[src/rtl/imem_loader_pkg.sv]
// ----------------------------------------------------------------------------
// imem_loader_pkg
//   Shared types and constants for the boot-time instruction-memory loader.
//   Contents:
//     loader_state_t        : loader FSM states (IDLE, LOAD, CHECK, DONE, ERROR)
//     STREAM_BYTES_PER_WORD : payload bytes per instruction word (4)
//     length_too_big()      : true when a length byte exceeds memory depth
// ----------------------------------------------------------------------------
package imem_loader_pkg;

    typedef enum logic [2:0] {
        IDLE  = 3'd0,
        LOAD  = 3'd1,
        CHECK = 3'd2,
        DONE  = 3'd3,
        ERROR = 3'd4
    } loader_state_t;

    localparam int STREAM_BYTES_PER_WORD = 4;

    // A length of exactly 2^aw words fills the memory and is still legal,
    // so the comparison is strictly greater-than on a 9-bit value.
    function automatic logic length_too_big(input logic [7:0] n, input int aw);
        logic [8:0] depth;
        depth = 9'd1 << aw;
        return ({1'b0, n} > depth);
    endfunction

endpackage

[src/rtl/imem_loader_word_assembler.sv]
// ----------------------------------------------------------------------------
// word_assembler
//   Collects little-endian stream bytes into 32-bit instruction words.
//   Ports:
//     clk, rst    : clock and asynchronous active-high reset
//     clear       : synchronous clear of the partial word and byte index
//     byte_valid  : a payload byte is transferring this cycle
//     byte_data   : the payload byte
//     word_valid  : combinational strobe, high with the 4th byte of a word
//     word_data   : assembled word, meaningful while word_valid is high
// ----------------------------------------------------------------------------
module word_assembler
    import imem_loader_pkg::*;
(
    input  logic        clk,
    input  logic        rst,
    input  logic        clear,
    input  logic        byte_valid,
    input  logic [7:0]  byte_data,
    output logic        word_valid,
    output logic [31:0] word_data
);

    localparam logic [1:0] LAST_LANE = 2'(STREAM_BYTES_PER_WORD - 1);

    // Only the first three bytes of a word need storage; the fourth byte is
    // combined directly with them when the word is presented.
    logic [23:0] shift_reg;
    logic [1:0]  byte_index;

    // Shift new bytes in at the top so the first byte received ends up in
    // the lowest lane once three bytes have arrived. The index wraps
    // naturally after the fourth byte, starting the next word.
    always_ff @(posedge clk or posedge rst) begin
        if (rst) begin
            shift_reg  <= '0;
            byte_index <= '0;
        end else if (clear) begin
            shift_reg  <= '0;
            byte_index <= '0;
        end else if (byte_valid) begin
            shift_reg  <= {byte_data, shift_reg[23:8]};
            byte_index <= byte_index + 2'd1;
        end
    end

    assign word_valid = byte_valid && (byte_index == LAST_LANE);
    assign word_data  = {byte_data, shift_reg};

endmodule

[src/rtl/imem_loader.sv]
// ----------------------------------------------------------------------------
// imem_loader
//   Boot-time loader: receives a length byte N followed by 4*N little-endian
//   payload bytes and writes them as words into instruction memory, holding
//   the CPU in reset until the image is complete. 'reload' re-arms the loader
//   from DONE or ERROR without a global reset.
//   Optional feature macro: IMEM_LOADER_CHECKSUM_EN adds a trailing checksum
//   byte (XOR of length and payload) verified in a CHECK state.
//   Ports:
//     clk, rst           : clock and asynchronous active-high reset
//     in_valid, in_data  : incoming byte stream
//     in_ready           : loader can accept a byte (decode of state)
//     reload             : single-cycle re-arm pulse (DONE/ERROR only)
//     we, waddr, wdata   : registered instruction-memory write port
//     cpu_rst            : holds the CPU in reset (low only in DONE)
//     done, error        : load finished / load rejected
// ----------------------------------------------------------------------------
module imem_loader
    import imem_loader_pkg::*;
#(
    parameter int ADDRESS_WIDTH = 5,
    parameter int DATA_WIDTH    = 32
)
(
    input  logic                     clk,
    input  logic                     rst,
    input  logic                     in_valid,
    input  logic [7:0]               in_data,
    output logic                     in_ready,
    input  logic                     reload,
    output logic                     we,
    output logic [ADDRESS_WIDTH-1:0] waddr,
    output logic [DATA_WIDTH-1:0]    wdata,
    output logic                     cpu_rst,
    output logic                     done,
    output logic                     error
);

    loader_state_t state;
    loader_state_t next_state;

    logic        handshake;
    logic        reload_take;
    logic [7:0]  length;
    logic [8:0]  word_cnt;
    logic        last_word;
    logic        word_valid;
    logic [31:0] word_data;

`ifdef IMEM_LOADER_CHECKSUM_EN
    logic [7:0]  checksum;
`endif

    assign in_ready    = (state == IDLE) || (state == LOAD) || (state == CHECK);
    assign handshake   = in_valid && in_ready;
    assign reload_take = reload && ((state == DONE) || (state == ERROR));
    assign last_word   = (word_cnt == ({1'b0, length} - 9'd1));

    assign cpu_rst = (state != DONE);
    assign done    = (state == DONE);
    assign error   = (state == ERROR);

    word_assembler u_word_assembler (
        .clk        (clk),
        .rst        (rst),
        .clear      (reload_take),
        .byte_valid (handshake && (state == LOAD)),
        .byte_data  (in_data),
        .word_valid (word_valid),
        .word_data  (word_data)
    );

    // State register.
    always_ff @(posedge clk or posedge rst) begin
        if (rst) begin
            state <= IDLE;
        end else begin
            state <= next_state;
        end
    end

    // Next-state decode. The image ends either at the last payload byte or,
    // with the checksum feature, at the checksum byte that follows it.
    always_comb begin
        next_state = state;
        case (state)
            IDLE: begin
                if (handshake) begin
                    if (in_data == 8'd0) begin
`ifdef IMEM_LOADER_CHECKSUM_EN
                        next_state = CHECK;
`else
                        next_state = DONE;
`endif
                    end else if (length_too_big(in_data, ADDRESS_WIDTH)) begin
                        next_state = ERROR;
                    end else begin
                        next_state = LOAD;
                    end
                end
            end
            LOAD: begin
                if (word_valid && last_word) begin
`ifdef IMEM_LOADER_CHECKSUM_EN
                    next_state = CHECK;
`else
                    next_state = DONE;
`endif
                end
            end
`ifdef IMEM_LOADER_CHECKSUM_EN
            CHECK: begin
                if (handshake) begin
                    next_state = (in_data == checksum) ? DONE : ERROR;
                end
            end
`endif
            DONE, ERROR: begin
                if (reload) begin
                    next_state = IDLE;
                end
            end
            default: begin
                next_state = IDLE;
            end
        endcase
    end

    // Length capture and word counter. The counter restarts with every
    // length byte so a reloaded image always begins at address 0.
    always_ff @(posedge clk or posedge rst) begin
        if (rst) begin
            length   <= '0;
            word_cnt <= '0;
        end else if (reload_take) begin
            length   <= '0;
            word_cnt <= '0;
        end else if (handshake && (state == IDLE)) begin
            length   <= in_data;
            word_cnt <= '0;
        end else if (word_valid) begin
            word_cnt <= word_cnt + 9'd1;
        end
    end

    // Registered write port: one-cycle 'we' pulse per completed word, with
    // address and data held until the next word or a reload.
    always_ff @(posedge clk or posedge rst) begin
        if (rst) begin
            we    <= 1'b0;
            waddr <= '0;
            wdata <= '0;
        end else begin
            we <= 1'b0;
            if (reload_take) begin
                waddr <= '0;
                wdata <= '0;
            end else if (word_valid) begin
                we    <= 1'b1;
                waddr <= word_cnt[ADDRESS_WIDTH-1:0];
                wdata <= word_data;
            end
        end
    end

`ifdef IMEM_LOADER_CHECKSUM_EN
    // Running XOR over the length byte and every payload byte; the length
    // byte seeds it so a fresh image never sees a stale value.
    always_ff @(posedge clk or posedge rst) begin
        if (rst) begin
            checksum <= '0;
        end else if (reload_take) begin
            checksum <= '0;
        end else if (handshake && (state == IDLE)) begin
            checksum <= in_data;
        end else if (handshake && (state == LOAD)) begin
            checksum <= checksum ^ in_data;
        end
    end
`endif

endmodule

[config.mk]
export PLATFORM = ihp-sg13g2
export DESIGN_NAME = imem_loader
export DESIGN_NICKNAME = d
export VERILOG_FILES = /design/src/rtl/imem_loader_pkg.sv /design/src/rtl/imem_loader_word_assembler.sv /design/src/rtl/imem_loader.sv
export SDC_FILE = /design/constraint.sdc
export NUM_CORES = 1
export LEC_CHECK = 0
export ABC_AREA = 1
export BUFFER_PORTS_ARGS = -buffer_cell sg13g2_buf_2
export CAP_MARGIN = 20
export CORE_ASPECT_RATIO = 1.75
export CORE_UTILIZATION = 35
export DETAILED_ROUTE_END_ITERATION = 8
export PLACE_DENSITY = 0.66
export SYNTH_ARGS = -nofsm -noshare
export SYNTH_HDL_FRONTEND = slang
export SYNTH_SLANG_ARGS = --single-unit
[constraint.sdc]
create_clock -name clk -period 2.1 [get_ports clk]
set_input_delay 0.42 -clock clk [delete_from_list [all_inputs] [get_ports clk]]
set_output_delay 0.42 -clock clk [all_outputs]
set_load 0.05 [all_outputs]
==> metrics.md, run 1 <==
| Metric | Value |
|---|---|
| Maxcap violations | 0 |
| Worst min-delay path endpoint | wdata[22]$_DFFE_PP0P_ |
| First-pass GRT wire length | between 15000 and 20000 um |
| Via Count | around 3000 |
| CTS Buf Count | 17 |
| Final Cycle Share | between 70% and 80% |
| Largest net degree at the start of global routing | 17 |
| Diode count | 0 |
| Routed wire length | 12630 um |
| Sequential area share after synthesis | 59.54% |
| R2R Setup Slk | 0.57 ns |
| CP max stage cell | dfrbpq_1 |
| Hold Path Stages | 2 |
| Max-fanout violation count | 1 |
| RSZ-0062 raised after global routing | false |
| Pwr Density | between 700 and 800 mW/mm2 |
| Cell Chain, Critical Path | inv_4 -> nand3_1 -> nor2_2 -> nand2b_1 -> buf_1 -> buf_1 -> buf_1 -> o21ai_1 |
| CTS Buffer Depth | 2 |
| Startpoint types | flop |
| Worst skew pair latency | 0.30 ns |
| Via-to-Cell Ratio | 5.737 |
| Initial Utilization | 36.07% |
| Final Non-Filler Cells | 533 |
| Min Tclk post-route | 1.533 ns |
| P_leak | just over 700 nW |
| Crit. End Element | flop |
| Largest family of logic cells by synthesized area | simple AND/OR/NAND/NOR gates |
| CP bufs+invs | 4 |
| Drt initial violations | 145 |
| Tap cell count | 0 |
| Peak VDD IR | 7377 uV |
| Core Area | 0.01916 mm2 |
| Final max-slew violation count | 0 |
| Most frequent CP cell | buf_1 |
| Synthesized instance count | 429 |
| Row cnt | 48 |
| TritonCTS clock tree | done |
| Fraction of layout cells with a size suffix above 1 | 16.89% |
| Post-synthesis mux area share | 0% |
| FILL cells | between 1000 and 1500 |
| Initial antenna violation count | 0 |
| Post-CTS Setup Bufs | 0 |
| Synth top area cells | dfrbpq_1 (60%), nand2_1 (11%), o21ai_1 (9.1%), inv_1 (3.9%), nor2_1 (2.8%) |
| Avg Cell Area, Syn | around 16 um2 |
| 1st-pass router iterations | 4 |
| Area grow syn2layout | 20.64% |
| DRC viols | 0 |
| Synth area leader | dfrbpq_1 |
| Vias in the first global route | slightly above 3000 |
| Xor/xnor share of the synthesized area | 1.470% |
| Worst reg2reg path depth | 8 |
| Floorplan die width | 141.2 um |
| Number of buffers added on ports | 53 |
| Die Y | 220.9 um |
| Arrival time at the worst endpoint | 1.69 ns |
| HPWL Detailed | just over 10000 um |
| Sink Count | 84 |
| # IOs | 54 |
| Setup tns final | 0 ns |
| Inst Count DP | 504 |
| Final setup viols | 0 |
| Worst flop-to-flop path endpoint | wdata[1]$_DFFE_PP0P_ |
| DR WL/cell | about 24 um |
| Worst Tran Pin Value | 0.3188 ns |
| Status | finished with violations |
| Register area | 0.004115 mm2 |
| Syn Nets | 441 |
| Min-delay worst type | flop to flop |
| Cts-stage hold buffer count | 0 |
| Failing checks | max-fanout violations |
| Hold Startpoint | wdata[22]$_DFFE_PP0P_ |
| Highest Clock Rate | 0.6524 GHz |
| Max reg flops | 32 |
| Clock skew | 0.007472 ns |
| PostCTS Resize Cnt | 0 |
| Die ar. | just over 0.03 mm2 |
| Post-synthesis simple-gate area fraction | 22.05% |
| Total GRT Usage | 5.772% |
| Req. time, crit path | 2.26 ns |
| Relative slew slack | ~87% |
| Yosys top cell area share | 59.54% |
| Max H-tree Level | 4 |
| Power, Total | ~0.0066 W |
| Multi-input logic area | approximately 0.0023 mm2 |
| Final Hold Violating Endpoints | 0 |
| Crit path kind | flop to flop |
| Complex-gate fraction of the synthesized area | 10.37% |
| ANT nets after route | 0 |
| Reg clk slew, reported paths | around 0.030 ns |
| Crit Path Max Fanout | 8 |
| Nets | ~540 |
| Seq cells post-synth | 84 |
| Unique masters post-synth | 24 |
| Top Family by Delay on Critical Path | buffers and inverters |
| GPL Wtd Cong | 0.4692 |
| GRT overflow | 0 |
| Reg2reg start | state[1]$_DFFE_PP0P_ |
| Root Buffer | buf_8 |
| CP max stage delay | 0.22 ns |
| Synthesized area | 0.006911 mm2 |
| YS warnings | 1 |
-- routing by layer --
metal   track usage, %  vias to the layer above  share of wire (%)  routed length [um]
Metal5               0                        -                  0                   0
Metal4               0                        0                2.1                 267
Metal3           7.527                       57                 37                4612
Metal2           16.57                     1364                 61                7747
Metal1               -                     1637                  -                   -
-- stage by stage --
step                setup WS [ns]  utilization, %  area (um2)  hold WS [ns]
floorplan                 0.01745               -        6911        0.2679
global placement           0.5130           39.26        7523        0.2775
detailed placement         0.4118           39.26        7523        0.2803
CTS                        0.5615           43.51        8337        0.2899
global route               0.3972           43.51        8337        0.2953
finish                     0.5673           43.51        8337        0.2852
-- layout by cell type (no fill, tap or decap), drive strengths merged --
| cell | synthesis | routed |
|---|---|---|
| nor2b | 5 | 5 |
| o21ai | 69 | 69 |
| nand3 | 14 | 14 |
| nor4 | 2 | 2 |
| nand2b | 3 | 3 |
| nand2 | 113 | 113 |
| nand4 | 2 | 2 |
| a21oi | 10 | 10 |
| inv | 54 | 66 |
| and2 | 1 | 1 |
| nor3 | 15 | 15 |
| xnor2 | 7 | 7 |
| buf | 16 | 108 |
| dfrbpq | 84 | 84 |
| nor2 | 34 | 34 |
-- kinds of logic after synthesis --
group,after synthesis
AND/OR/NAND/NOR,189
flip-flops,84
AO/OA/AOI/OAI,79
buffers and inverters,70
XOR/XNOR,7
-- how the worst max path moves through the flow --
stage | start | end | slack, ns | cells past startpoint
6_report | state[1]$_DFFE_PP0P_ | wdata[1]$_DFFE_PP0P_ | 0.57 | 8
2_1_floorplan | rst | length[0]$_DFFE_PP0P_ | 0.02 | 1
3_5_place_dp | in_valid | waddr[1]$_DFFE_PP0P_ | 0.41 | 10
5_1_grt | state[1]$_DFFE_PP0P_ | waddr[1]$_DFFE_PP0P_ | 0.40 | 10
4_1_cts | state[1]$_DFFE_PP0P_ | wdata[1]$_DFFE_PP0P_ | 0.56 | 8
3_3_place_gp | in_valid | waddr[1]$_DFFE_PP0P_ | 0.51 | 10
-- cells in the mapped netlist --
cell type and instances:
nor2b_1 4, xnor2_1 7, nand2_2 6, nor2_1 27
nor2_2 7, buf_1 9, inv_1 50, nand2_1 107
buf_2 4, and2_1 1, nand4_1 2, buf_4 3
nor4_2 1, inv_4 2, inv_2 2, nand2b_1 3
nor3_2 1, nor2b_2 1, nor4_1 1, nand3_1 14
o21ai_1 69, a21oi_1 10, nor3_1 14, dfrbpq_1 84
-- power breakdown --
part / internal [W] / total, W / switching (W)
Combinational: 0.000540 / 0.00179 / 0.00125
Clock: 0.00116 / 0.00166 / 0.000500
Sequential: 0.00296 / 0.00317 / 0.000218
Total: 0.00465 / 0.00662 / 0.00196
-- layout make-up --
type	instances	share of cell area, %
inverter	54	3.700
clock inverter	12	0.7835
timing repair buffer	91	9.075
clock buffer	17	8.988
multi-input combinational	275	28.10
sequential	84	49.36
-- tightest hold or removal path, delay by kind of cell, from the launching register on --
family | cells | cell delay [ns]
flip-flops | 1 | 0.17
AO/OA/AOI/OAI | 1 | 0.04
AND/OR/NAND/NOR | 1 | 0.04
Power figures use the tool's default switching activity.
==> run 2: changes to the inputs <==
--- a/config.mk
+++ b/config.mk
@@ -5,13 +5,13 @@
 export SDC_FILE = /design/constraint.sdc
 export NUM_CORES = 1
 export LEC_CHECK = 0
-export ABC_AREA = 1
+export ABC_AREA = 0
 export BUFFER_PORTS_ARGS = -buffer_cell sg13g2_buf_2
 export CAP_MARGIN = 20
 export CORE_ASPECT_RATIO = 1.75
 export CORE_UTILIZATION = 35
 export DETAILED_ROUTE_END_ITERATION = 8
-export PLACE_DENSITY = 0.66
+export PLACE_DENSITY = 0.64
 export SYNTH_ARGS = -nofsm -noshare
 export SYNTH_HDL_FRONTEND = slang
 export SYNTH_SLANG_ARGS = --single-unit
==> constraint.sdc (replaced) <==
create_clock -name clk -period 1.5 [get_ports clk]
set_input_delay 0.3 -clock clk [delete_from_list [all_inputs] [get_ports clk]]
set_output_delay 0.3 -clock clk [all_outputs]
set_load 0.05 [all_outputs]
==> run 2 against run 1 <==
Effect of this change: critical path type unchanged; the flow still finishes with violations (max-fanout violations); highest routed layer unchanged; synthesized cell count shrank 2.6%; final area is 3.2% higher; fmax increased by 14%; final cell count unchanged; sequential cell count unchanged; clock-buffer cell count unchanged; critical path depth fell by 1; non-clock buffer count rose by 20; largest cell class unchanged.
==> metrics.md, run 2 <==
| Metric | Value |
|---|---|
| Status | finished with violations |
| Failing checks | max-fanout violations |
| TritonCTS clock tree | done |
| Min-delay worst type | primary input to flop |
| Total GRT Usage | 6.233% (+0.46 points) |
| Drt initial violations | 146 (+0.69%) |
| Req. time, crit path | 1.67 ns (-0.59 ns) |
| Inst Count DP | 504 (unchanged) |
| Synthesized area | 0.007031 mm2 (+1.7%) |
| Max H-tree Level | 4 (unchanged) |
| Area grow syn2layout | 22.40% |
| Row cnt | 49 (+2.1%) |
| Pwr Density | 785.4 mW/mm2 (-1.0%) |
| Clock skew | 0.004631 ns (-0.002841 ns) |
| CTS Buf Count | 17 (unchanged) |
| Number of buffers added on ports | 53 (unchanged) |
| Syn Nets | 430 (-2.5%) |
| Power, Total | 0.006759 W (+2.2%) |
| Crit. End Element | flop |
| Worst Tran Pin Value | 0.3501 ns (+0.03125 ns) |
| DRC viols | 0 (unchanged) |
| Synthesized instance count | 418 (-2.6%) |
| Vias in the first global route | 3269 (+5.7%) |
| Final setup margin | 0.1583 ns (-0.4090 ns) |
| Root Buffer | buf_8 |
| Relative slew slack | 86.04% (-1.2 points) |
| Synth area leader | dfrbpq_1 |
| First-pass GRT wire length | 21490 um (+8.1%) |
| Worst skew pair latency | 0.30 ns (about the same) |
| Final Cycle Share | 89.45% (+16 points) |
| Final Hold Violating Endpoints | 0 (unchanged) |
| Unique masters post-synth | 29 (+21%) |
| Switch Pwr | 0.001395 W (-29%) |
| Largest net degree at the start of global routing | 17 (unchanged) |
| Initial Utilization | 35.62% (-0.45 points) |
| Final setup viols | 0 (unchanged) |
| Synth top area cells | dfrbpq_1 (59%), nand2_1 (9.5%), a21oi_1 (5.2%), o21ai_1 (5.2%), nand3_1 (4.3%) |
| Sink Count | 84 (unchanged) |
| Initial antenna violation count | 0 (unchanged) |
| Most frequent cells in the layout | nand2_1 (92), dfrbpq_1 (84), buf_2 (60), buf_1 (45), inv_1 (44) |
| Sequential fraction of design power | 52.3% (+4.3 points) |
| Most frequent cell after synthesis | nand2_1 |
| Internal power | 0.005362 W (+15%) |
| Pre-CTS setup slack | 0.04481 ns (-0.3670 ns) |
| Arrival time at the worst endpoint | 1.51 ns (-0.18 ns) |
| GPL Wtd Cong | 0.5009 (+6.8%) |
| Tap cell count | 0 (unchanged) |
| GRT overflow | 0 (unchanged) |
| Maxcap violations | 0 (unchanged) |
| Ys flop type | dfrbpq_1 |
| Post-CTS Setup Bufs | 0 (unchanged) |
| Switch share | 20.65% (-9.0 points) |
| Routed wire length | 13640 um (+8.0%) |
| Comb pwr share | 13.0% (-14 points) |
| Startpoint types | flop |
| YS warnings | 1 (unchanged) |
| Min Tclk post-route | 1.342 ns (-0.1910 ns) |
| Area post-placement | 0.007791 mm2 (+3.6%) |
| Highest Clock Rate | 0.7453 GHz (+14%) |
| CTS Buffer Depth | 2 (unchanged) |
| Fin area | 0.008606 mm2 (+3.2%) |
| Max reg flops | 32 (unchanged) |
| Most common cell after layout, fill and taps aside | nand2_1 |
| RSZ-0062 raised after global routing | false |
| Synth top cells by count | nand2_1 (92), dfrbpq_1 (84), a21oi_1 (40), o21ai_1 (40) |
| Reg clk slew, reported paths | 0.03 ns (about the same) |
| Max-fanout violation count | 1 (unchanged) |
| ANT nets after route | 0 (unchanged) |
| Yosys top cell area share | 58.53% (-1.0 points) |
| Final max-slew violation count | 0 (unchanged) |
| Die Y | 222.5 um (+0.73%) |
| HPWL Detailed | 10630 um (+5.2%) |
| Sequential area share after synthesis | 58.53% (-1.0 points) |
| Via-to-Cell Ratio | 5.998 (+4.5%) |
| Diode count | 0 (unchanged) |
| Crit path kind | flop to flop |
| Floorplan die width | 142.1 um (+0.65%) |
| Via Count | 3197 (+4.5%) |
| P_leak | 745.4 nW (+3.9%) |
| PostCTS Resize Cnt | 0 (unchanged) |
| # IOs | 54 (unchanged) |
| Core Area | 0.01974 mm2 (+3.0%) |
| 1st-pass router iterations | 4 (unchanged) |
| Fraction of layout cells with a size suffix above 1 | 16.89% (unchanged) |
| FILL cells | 1194 (unchanged) |
| Cts-stage hold buffer count | 0 (unchanged) |
| Setup tns final | 0 ns (unchanged) |
| Nets | 535 (unchanged) |
| Seq cells post-synth | 84 (unchanged) |
| Peak VDD IR | 8291 uV (+12%) |
| Final Non-Filler Cells | 533 (unchanged) |
| Avg Cell Area, Syn | 16.82 um2 (+4.4%) |
| Crit Path Max Fanout | 8 (unchanged) |
| Die ar. | 0.03163 mm2 (+1.4%) |
| DR WL/cell | 25.60 um (+8.0%) |
| Clock power frac | 34.6% (+9.6 points) |
run 2: cell count changes after synthesis, sizes merged, moves of 4 or more:
cell   previous run  this run
a21oi            10        40
and2              1         5
buf              16        25
inv              54        33
nand2           113        92
nand3            14        33
nand4             2        10
nor2             34        13
nor3             15         3
o21ai            69        40
xnor2             7        12
xor2              0         4
run 2: stage by stage:
stage	util [%]	hold WS, ns
after global placement	39.47	0.2767
after global routing	43.60	0.1758
final	43.60	0.2009
after floorplan	-	0.2667
after detailed placement	39.47	0.2819
after CTS	43.60	0.1771
run 2: final cells by class:
| cell class | count | area [um2] | area share, % |
|---|---|---|---|
| Clock buffer | 17 | 749.3 | 8.708 |
| Clock inverter | 12 | 65.32 | 0.7590 |
| Inverter | 33 | 181.4 | 2.108 |
| Multi-Input combinational cell | 276 | 2518 | 29.26 |
| Sequential cell | 84 | 4115 | 47.82 |
| Timing Repair Buffer | 111 | 976.1 | 11.34 |
run 2: final timing paths:
check / cells after the start / slack (ns) / end / start
max: 7 / 0.16 / wdata[11]$_DFFE_PP0P_ / state[0]$_DFFE_PP0P_
min: 3 / 0.20 / u_word_assembler.shift_reg[20]$_DFFE_PP0P_ / in_data[4]
max reg2reg: 7 / 0.16 / wdata[11]$_DFFE_PP0P_ / state[0]$_DFFE_PP0P_
min reg2reg: 2 / 0.29 / waddr[3]$_DFFE_PP0P_ / waddr[3]$_DFFE_PP0P_
max in group asynchronous: 4 / 0.79 / waddr[1]$_DFFE_PP0P_ / rst
min in group asynchronous: 2 / 0.25 / u_word_assembler.shift_reg[3]$_DFFE_PP0P_ / rst
run 2: power groups by stage:
stage          clock network [W]  registers (W)  logic [W]
2_1_floorplan                  0        0.00351   0.000660
3_3_place_gp                   0        0.00356   0.000858
3_5_place_dp                   0        0.00356   0.000881
4_1_cts                  0.00238        0.00354   0.000886
5_1_grt                  0.00248        0.00356   0.000979
6_report                 0.00234        0.00354   0.000882
run 2: cell families after synthesis:
| logic type | Yosys count | share of synthesized area, % |
|---|---|---|
| muxes | 3 | 0.7742 |
| and+or+nand+nor | 174 | 20.90 |
| xor gates and xnor gates | 16 | 3.303 |
| DFF | 84 | 58.53 |
| AOI/OAI and AO/OA | 83 | 10.84 |
| buffers and inverters | 58 | 5.652 |
run 2: metal layers:
| layer | vias to the layer above | wire (um) | global-route usage [%] |
|---|---|---|---|
| Metal1 | 1671 | - | - |
| Metal4 | 0 | 346 | 0 |
| Metal2 | 1490 | 7857 | 17.13 |
| Metal3 | 36 | 5440 | 8.715 |
| Metal5 | - | 0 | 0 |
run 2: worst max-delay path: stages (launching register included):
cell      delay, ns
dfrbpq_1       0.24
nor2b_2        0.18
nand4_1        0.27
buf_1          0.14
buf_4          0.10
buf_1          0.15
nand2_1        0.07
a21oi_1        0.07
==> run 3: changes to the inputs <==
--- a/config.mk
+++ b/config.mk
@@ -8,10 +8,12 @@
 export ABC_AREA = 0
 export BUFFER_PORTS_ARGS = -buffer_cell sg13g2_buf_2
 export CAP_MARGIN = 20
+export CELL_PAD_IN_SITES_DETAIL_PLACEMENT = 0
+export CELL_PAD_IN_SITES_GLOBAL_PLACEMENT = 1
 export CORE_ASPECT_RATIO = 1.75
 export CORE_UTILIZATION = 35
 export DETAILED_ROUTE_END_ITERATION = 8
-export PLACE_DENSITY = 0.64
+export PLACE_DENSITY = 0.74
 export SYNTH_ARGS = -nofsm -noshare
 export SYNTH_HDL_FRONTEND = slang
 export SYNTH_SLANG_ARGS = --single-unit
==> run 3 against run 2 <==
Effect of this change: the flow still finishes with violations (max-fanout violations); clock-buffer cell count is the same; worst setup slack lost 0.020 ns; routed wire length shrank 1.2%; fmax shrank 1.5%; via count shrank 2.3%; total power shrank 0.49%; combinational power shrank 3.1%; first-iteration DRC count grew 21%; clock skew grew 0.0020 ns; critical path type unchanged; critical endpoint is now wdata[10]$_DFFE_PP0P_.
==> metrics.md, run 3 (synthesis results as in run 2) <==
| Metric | Value |
|---|---|
| Sink Count | 84 (unchanged) |
| Min Tclk post-route | 1.362 ns (+0.02017 ns) |
| Relative slew slack | 85.97% (about the same) |
| Metal4 WL | 384 um (+11%) |
| Pwr Density | 784.1 mW/mm2 (-0.16%) |
| Initial antenna violation count | 0 (unchanged) |
| WL Metal3 | 5524 um (+1.5%) |
| Startpoint types | flop |
| Root Buffer | buf_8 |
| Arrival time at the worst endpoint | 1.54 ns (+0.03 ns) |
| R2R Setup Slk | 0.14 ns (-0.02 ns) |
| Min-delay worst type | primary input to flop |
| Total GRT Usage | 6.223% (-0.0096 points) |
| Post-CTS Setup Bufs | 0 (unchanged) |
| Cell Chain, Critical Path | nor2b_2 -> a22oi_1 -> nand2b_1 -> buf_4 -> buf_1 -> nand3_1 -> o21ai_1 |
| RSZ-0062 raised after global routing | false |
| 1st-pass router iterations | 4 (unchanged) |
| Max reg flops | 32 (unchanged) |
| Max-fanout violation count | 1 (unchanged) |
| Die ar. | 0.03163 mm2 (unchanged) |
| Floorplan die width | 142.1 um (unchanged) |
| Crit path kind | flop to flop |
| First-pass GRT wire length | 21550 um (+0.27%) |
| Die Y | 222.5 um (unchanged) |
| Diode count | 0 (unchanged) |
| ANT nets after route | 0 (unchanged) |
| GPL Wtd Cong | 0.5026 (+0.34%) |
| Most common cell after layout, fill and taps aside | nand2_1 |
| Crit. End Element | flop |
| Final setup margin | 0.1381 ns (-0.02017 ns) |
| Wire length on Metal2 | 7571 um (-3.6%) |
| Most frequent cells in the layout | nand2_1 (92), dfrbpq_1 (84), buf_2 (60), buf_1 (45), inv_1 (44) |
| Nets | 533 (-0.37%) |
| Status | finished with violations |
| Final Cycle Share | 90.79% (+1.3 points) |
| Tap cell count | 0 (unchanged) |
| Crit Path Max Fanout | 7 (-1) |
| Via-to-Cell Ratio | 5.881 (-1.9%) |
| Final max-slew violation count | 0 (unchanged) |
| CTS Buffer Depth | 2 (unchanged) |
| HPWL Detailed | 10650 um (+0.20%) |
| Core Area | 0.01974 mm2 (unchanged) |
| CTS Buf Count | 17 (unchanged) |
| Pre-CTS setup slack | 0.08527 ns (+0.04045 ns) |
| Area grow syn2layout | 21.99% |
| Reg clk slew, reported paths | 0.03 ns (about the same) |
| Largest net degree at the start of global routing | 17 (unchanged) |
| CP startpoint | state[0]$_DFFE_PP0P_ |
| Drt initial violations | 176 (+21%) |
| Row cnt | 49 (unchanged) |
| CP max stage cell | nand2b_1 |
| Number of buffers added on ports | 53 (unchanged) |
| Via Count | 3123 (-2.3%) |
| Reg2reg start | state[0]$_DFFE_PP0P_ |
| # IOs | 54 (unchanged) |
| Setup tns final | 0 ns (unchanged) |
| Worst hold slack | 0.1955 ns (-0.005377 ns) |
| Worst Tran Pin Value | 0.3518 ns (+0.001671 ns) |
| DR WL/cell | 25.38 um (-0.83%) |
| Failing checks | max-fanout violations |
| Clock skew | 0.006594 ns (+0.001963 ns) |
| Final setup viols | 0 (unchanged) |
| Worst reg2reg path depth | 7 (unchanged) |
| Peak VDD IR | 6042 uV (-27%) |
| Maxcap violations | 0 (unchanged) |
| Initial Utilization | 35.62% (unchanged) |
| Req. time, crit path | 1.68 ns (about the same) |
| P_leak | 743.1 nW (-0.32%) |
| DRC viols | 0 (unchanged) |
| GRT overflow | 0 (unchanged) |
| Hold Startpoint | in_data[5] |
| Cts-stage hold buffer count | 0 (unchanged) |
| Highest Clock Rate | 0.7343 GHz (-1.5%) |
| Worst flop-to-flop path endpoint | wdata[10]$_DFFE_PP0P_ |
| Final Hold Violating Endpoints | 0 (unchanged) |
| Worst skew pair latency | 0.30 ns (about the same) |
| Vias in the first global route | 3352 (+2.5%) |
| TritonCTS clock tree | done |
| Max H-tree Level | 4 (unchanged) |
| CP max stage delay | 0.26 ns (about the same) |
| CP Capture Point | wdata[10]$_DFFE_PP0P_ |
| Routed wire length | 13480 um (-1.2%) |
| Fraction of layout cells with a size suffix above 1 | 16.57% (-0.31 points) |
| PostCTS Resize Cnt | 0 (unchanged) |
-- run 3: cell types whose count changed in the layout (fill, tap and decap cells not counted) --
cell,previous run,this run
buf_4,4,2
-- run 3: where the power goes --
part | internal, W | total [W] | switching (W)
sequential | 0.00338 | 0.00353 | 0.000149
combinational | 0.000342 | 0.000855 | 0.000512
clock | 0.00162 | 0.00234 | 0.000723
total | 0.00534 | 0.00673 | 0.00138
-- run 3: worst min-delay path by stage --
stage / endpoint / slack, ns / depth (start not counted)
2_1_floorplan: u_word_assembler.shift_reg[16]$_DFFE_PP0P_ / 0.27 / 2
3_3_place_gp: wdata[1]$_DFFE_PP0P_ / 0.28 / 2
3_5_place_dp: wdata[1]$_DFFE_PP0P_ / 0.28 / 2
4_1_cts: length[5]$_DFFE_PP0P_ / 0.19 / 3
5_1_grt: u_word_assembler.shift_reg[20]$_DFFE_PP0P_ / 0.19 / 3
6_report: length[5]$_DFFE_PP0P_ / 0.20 / 3
-- run 3: critical path, delay by kind of cell (launching register included) --
kind	cells	cell delay (ns)
AOI/OAI and AO/OA	2	0.16
and+or+nand+nor	3	0.52
buffers and inverters	2	0.29
DFF	1	0.25
-- run 3: layer usage --
layer / vias to the layer above / share of wire [%] / global-route usage (%)
Metal1: 1666 / - / -
Metal3: 37 / 41 / 9.101
Metal2: 1420 / 56 / 16.44
Metal5: - / 0 / 0
Metal4: 0 / 2.8 / 0.1600
-- run 3: through the flow --
step / std cells / util (%) / total power [W] / area (um2)
final: 531 / 43.45 / 0.006725 / 8577
after global routing: 531 / 43.45 / 0.006988 / 8577
after CTS: 531 / 43.45 / 0.006778 / 8577
after detailed placement: 502 / 39.33 / 0.004413 / 7762
after global placement: 502 / 39.33 / 0.004391 / 7762
after floorplan: 418 / - / 0.004173 / 7033
-- run 3: final cells by class --
type	count	area (um2)
Clock inverter	12	65.32
Inverter	33	181.4
Multi-Input combinational cell	276	2518
Timing Repair Buffer	109	947.1
Sequential cell	84	4115
Fill cell	1205	11160
Clock buffer	17	749.3
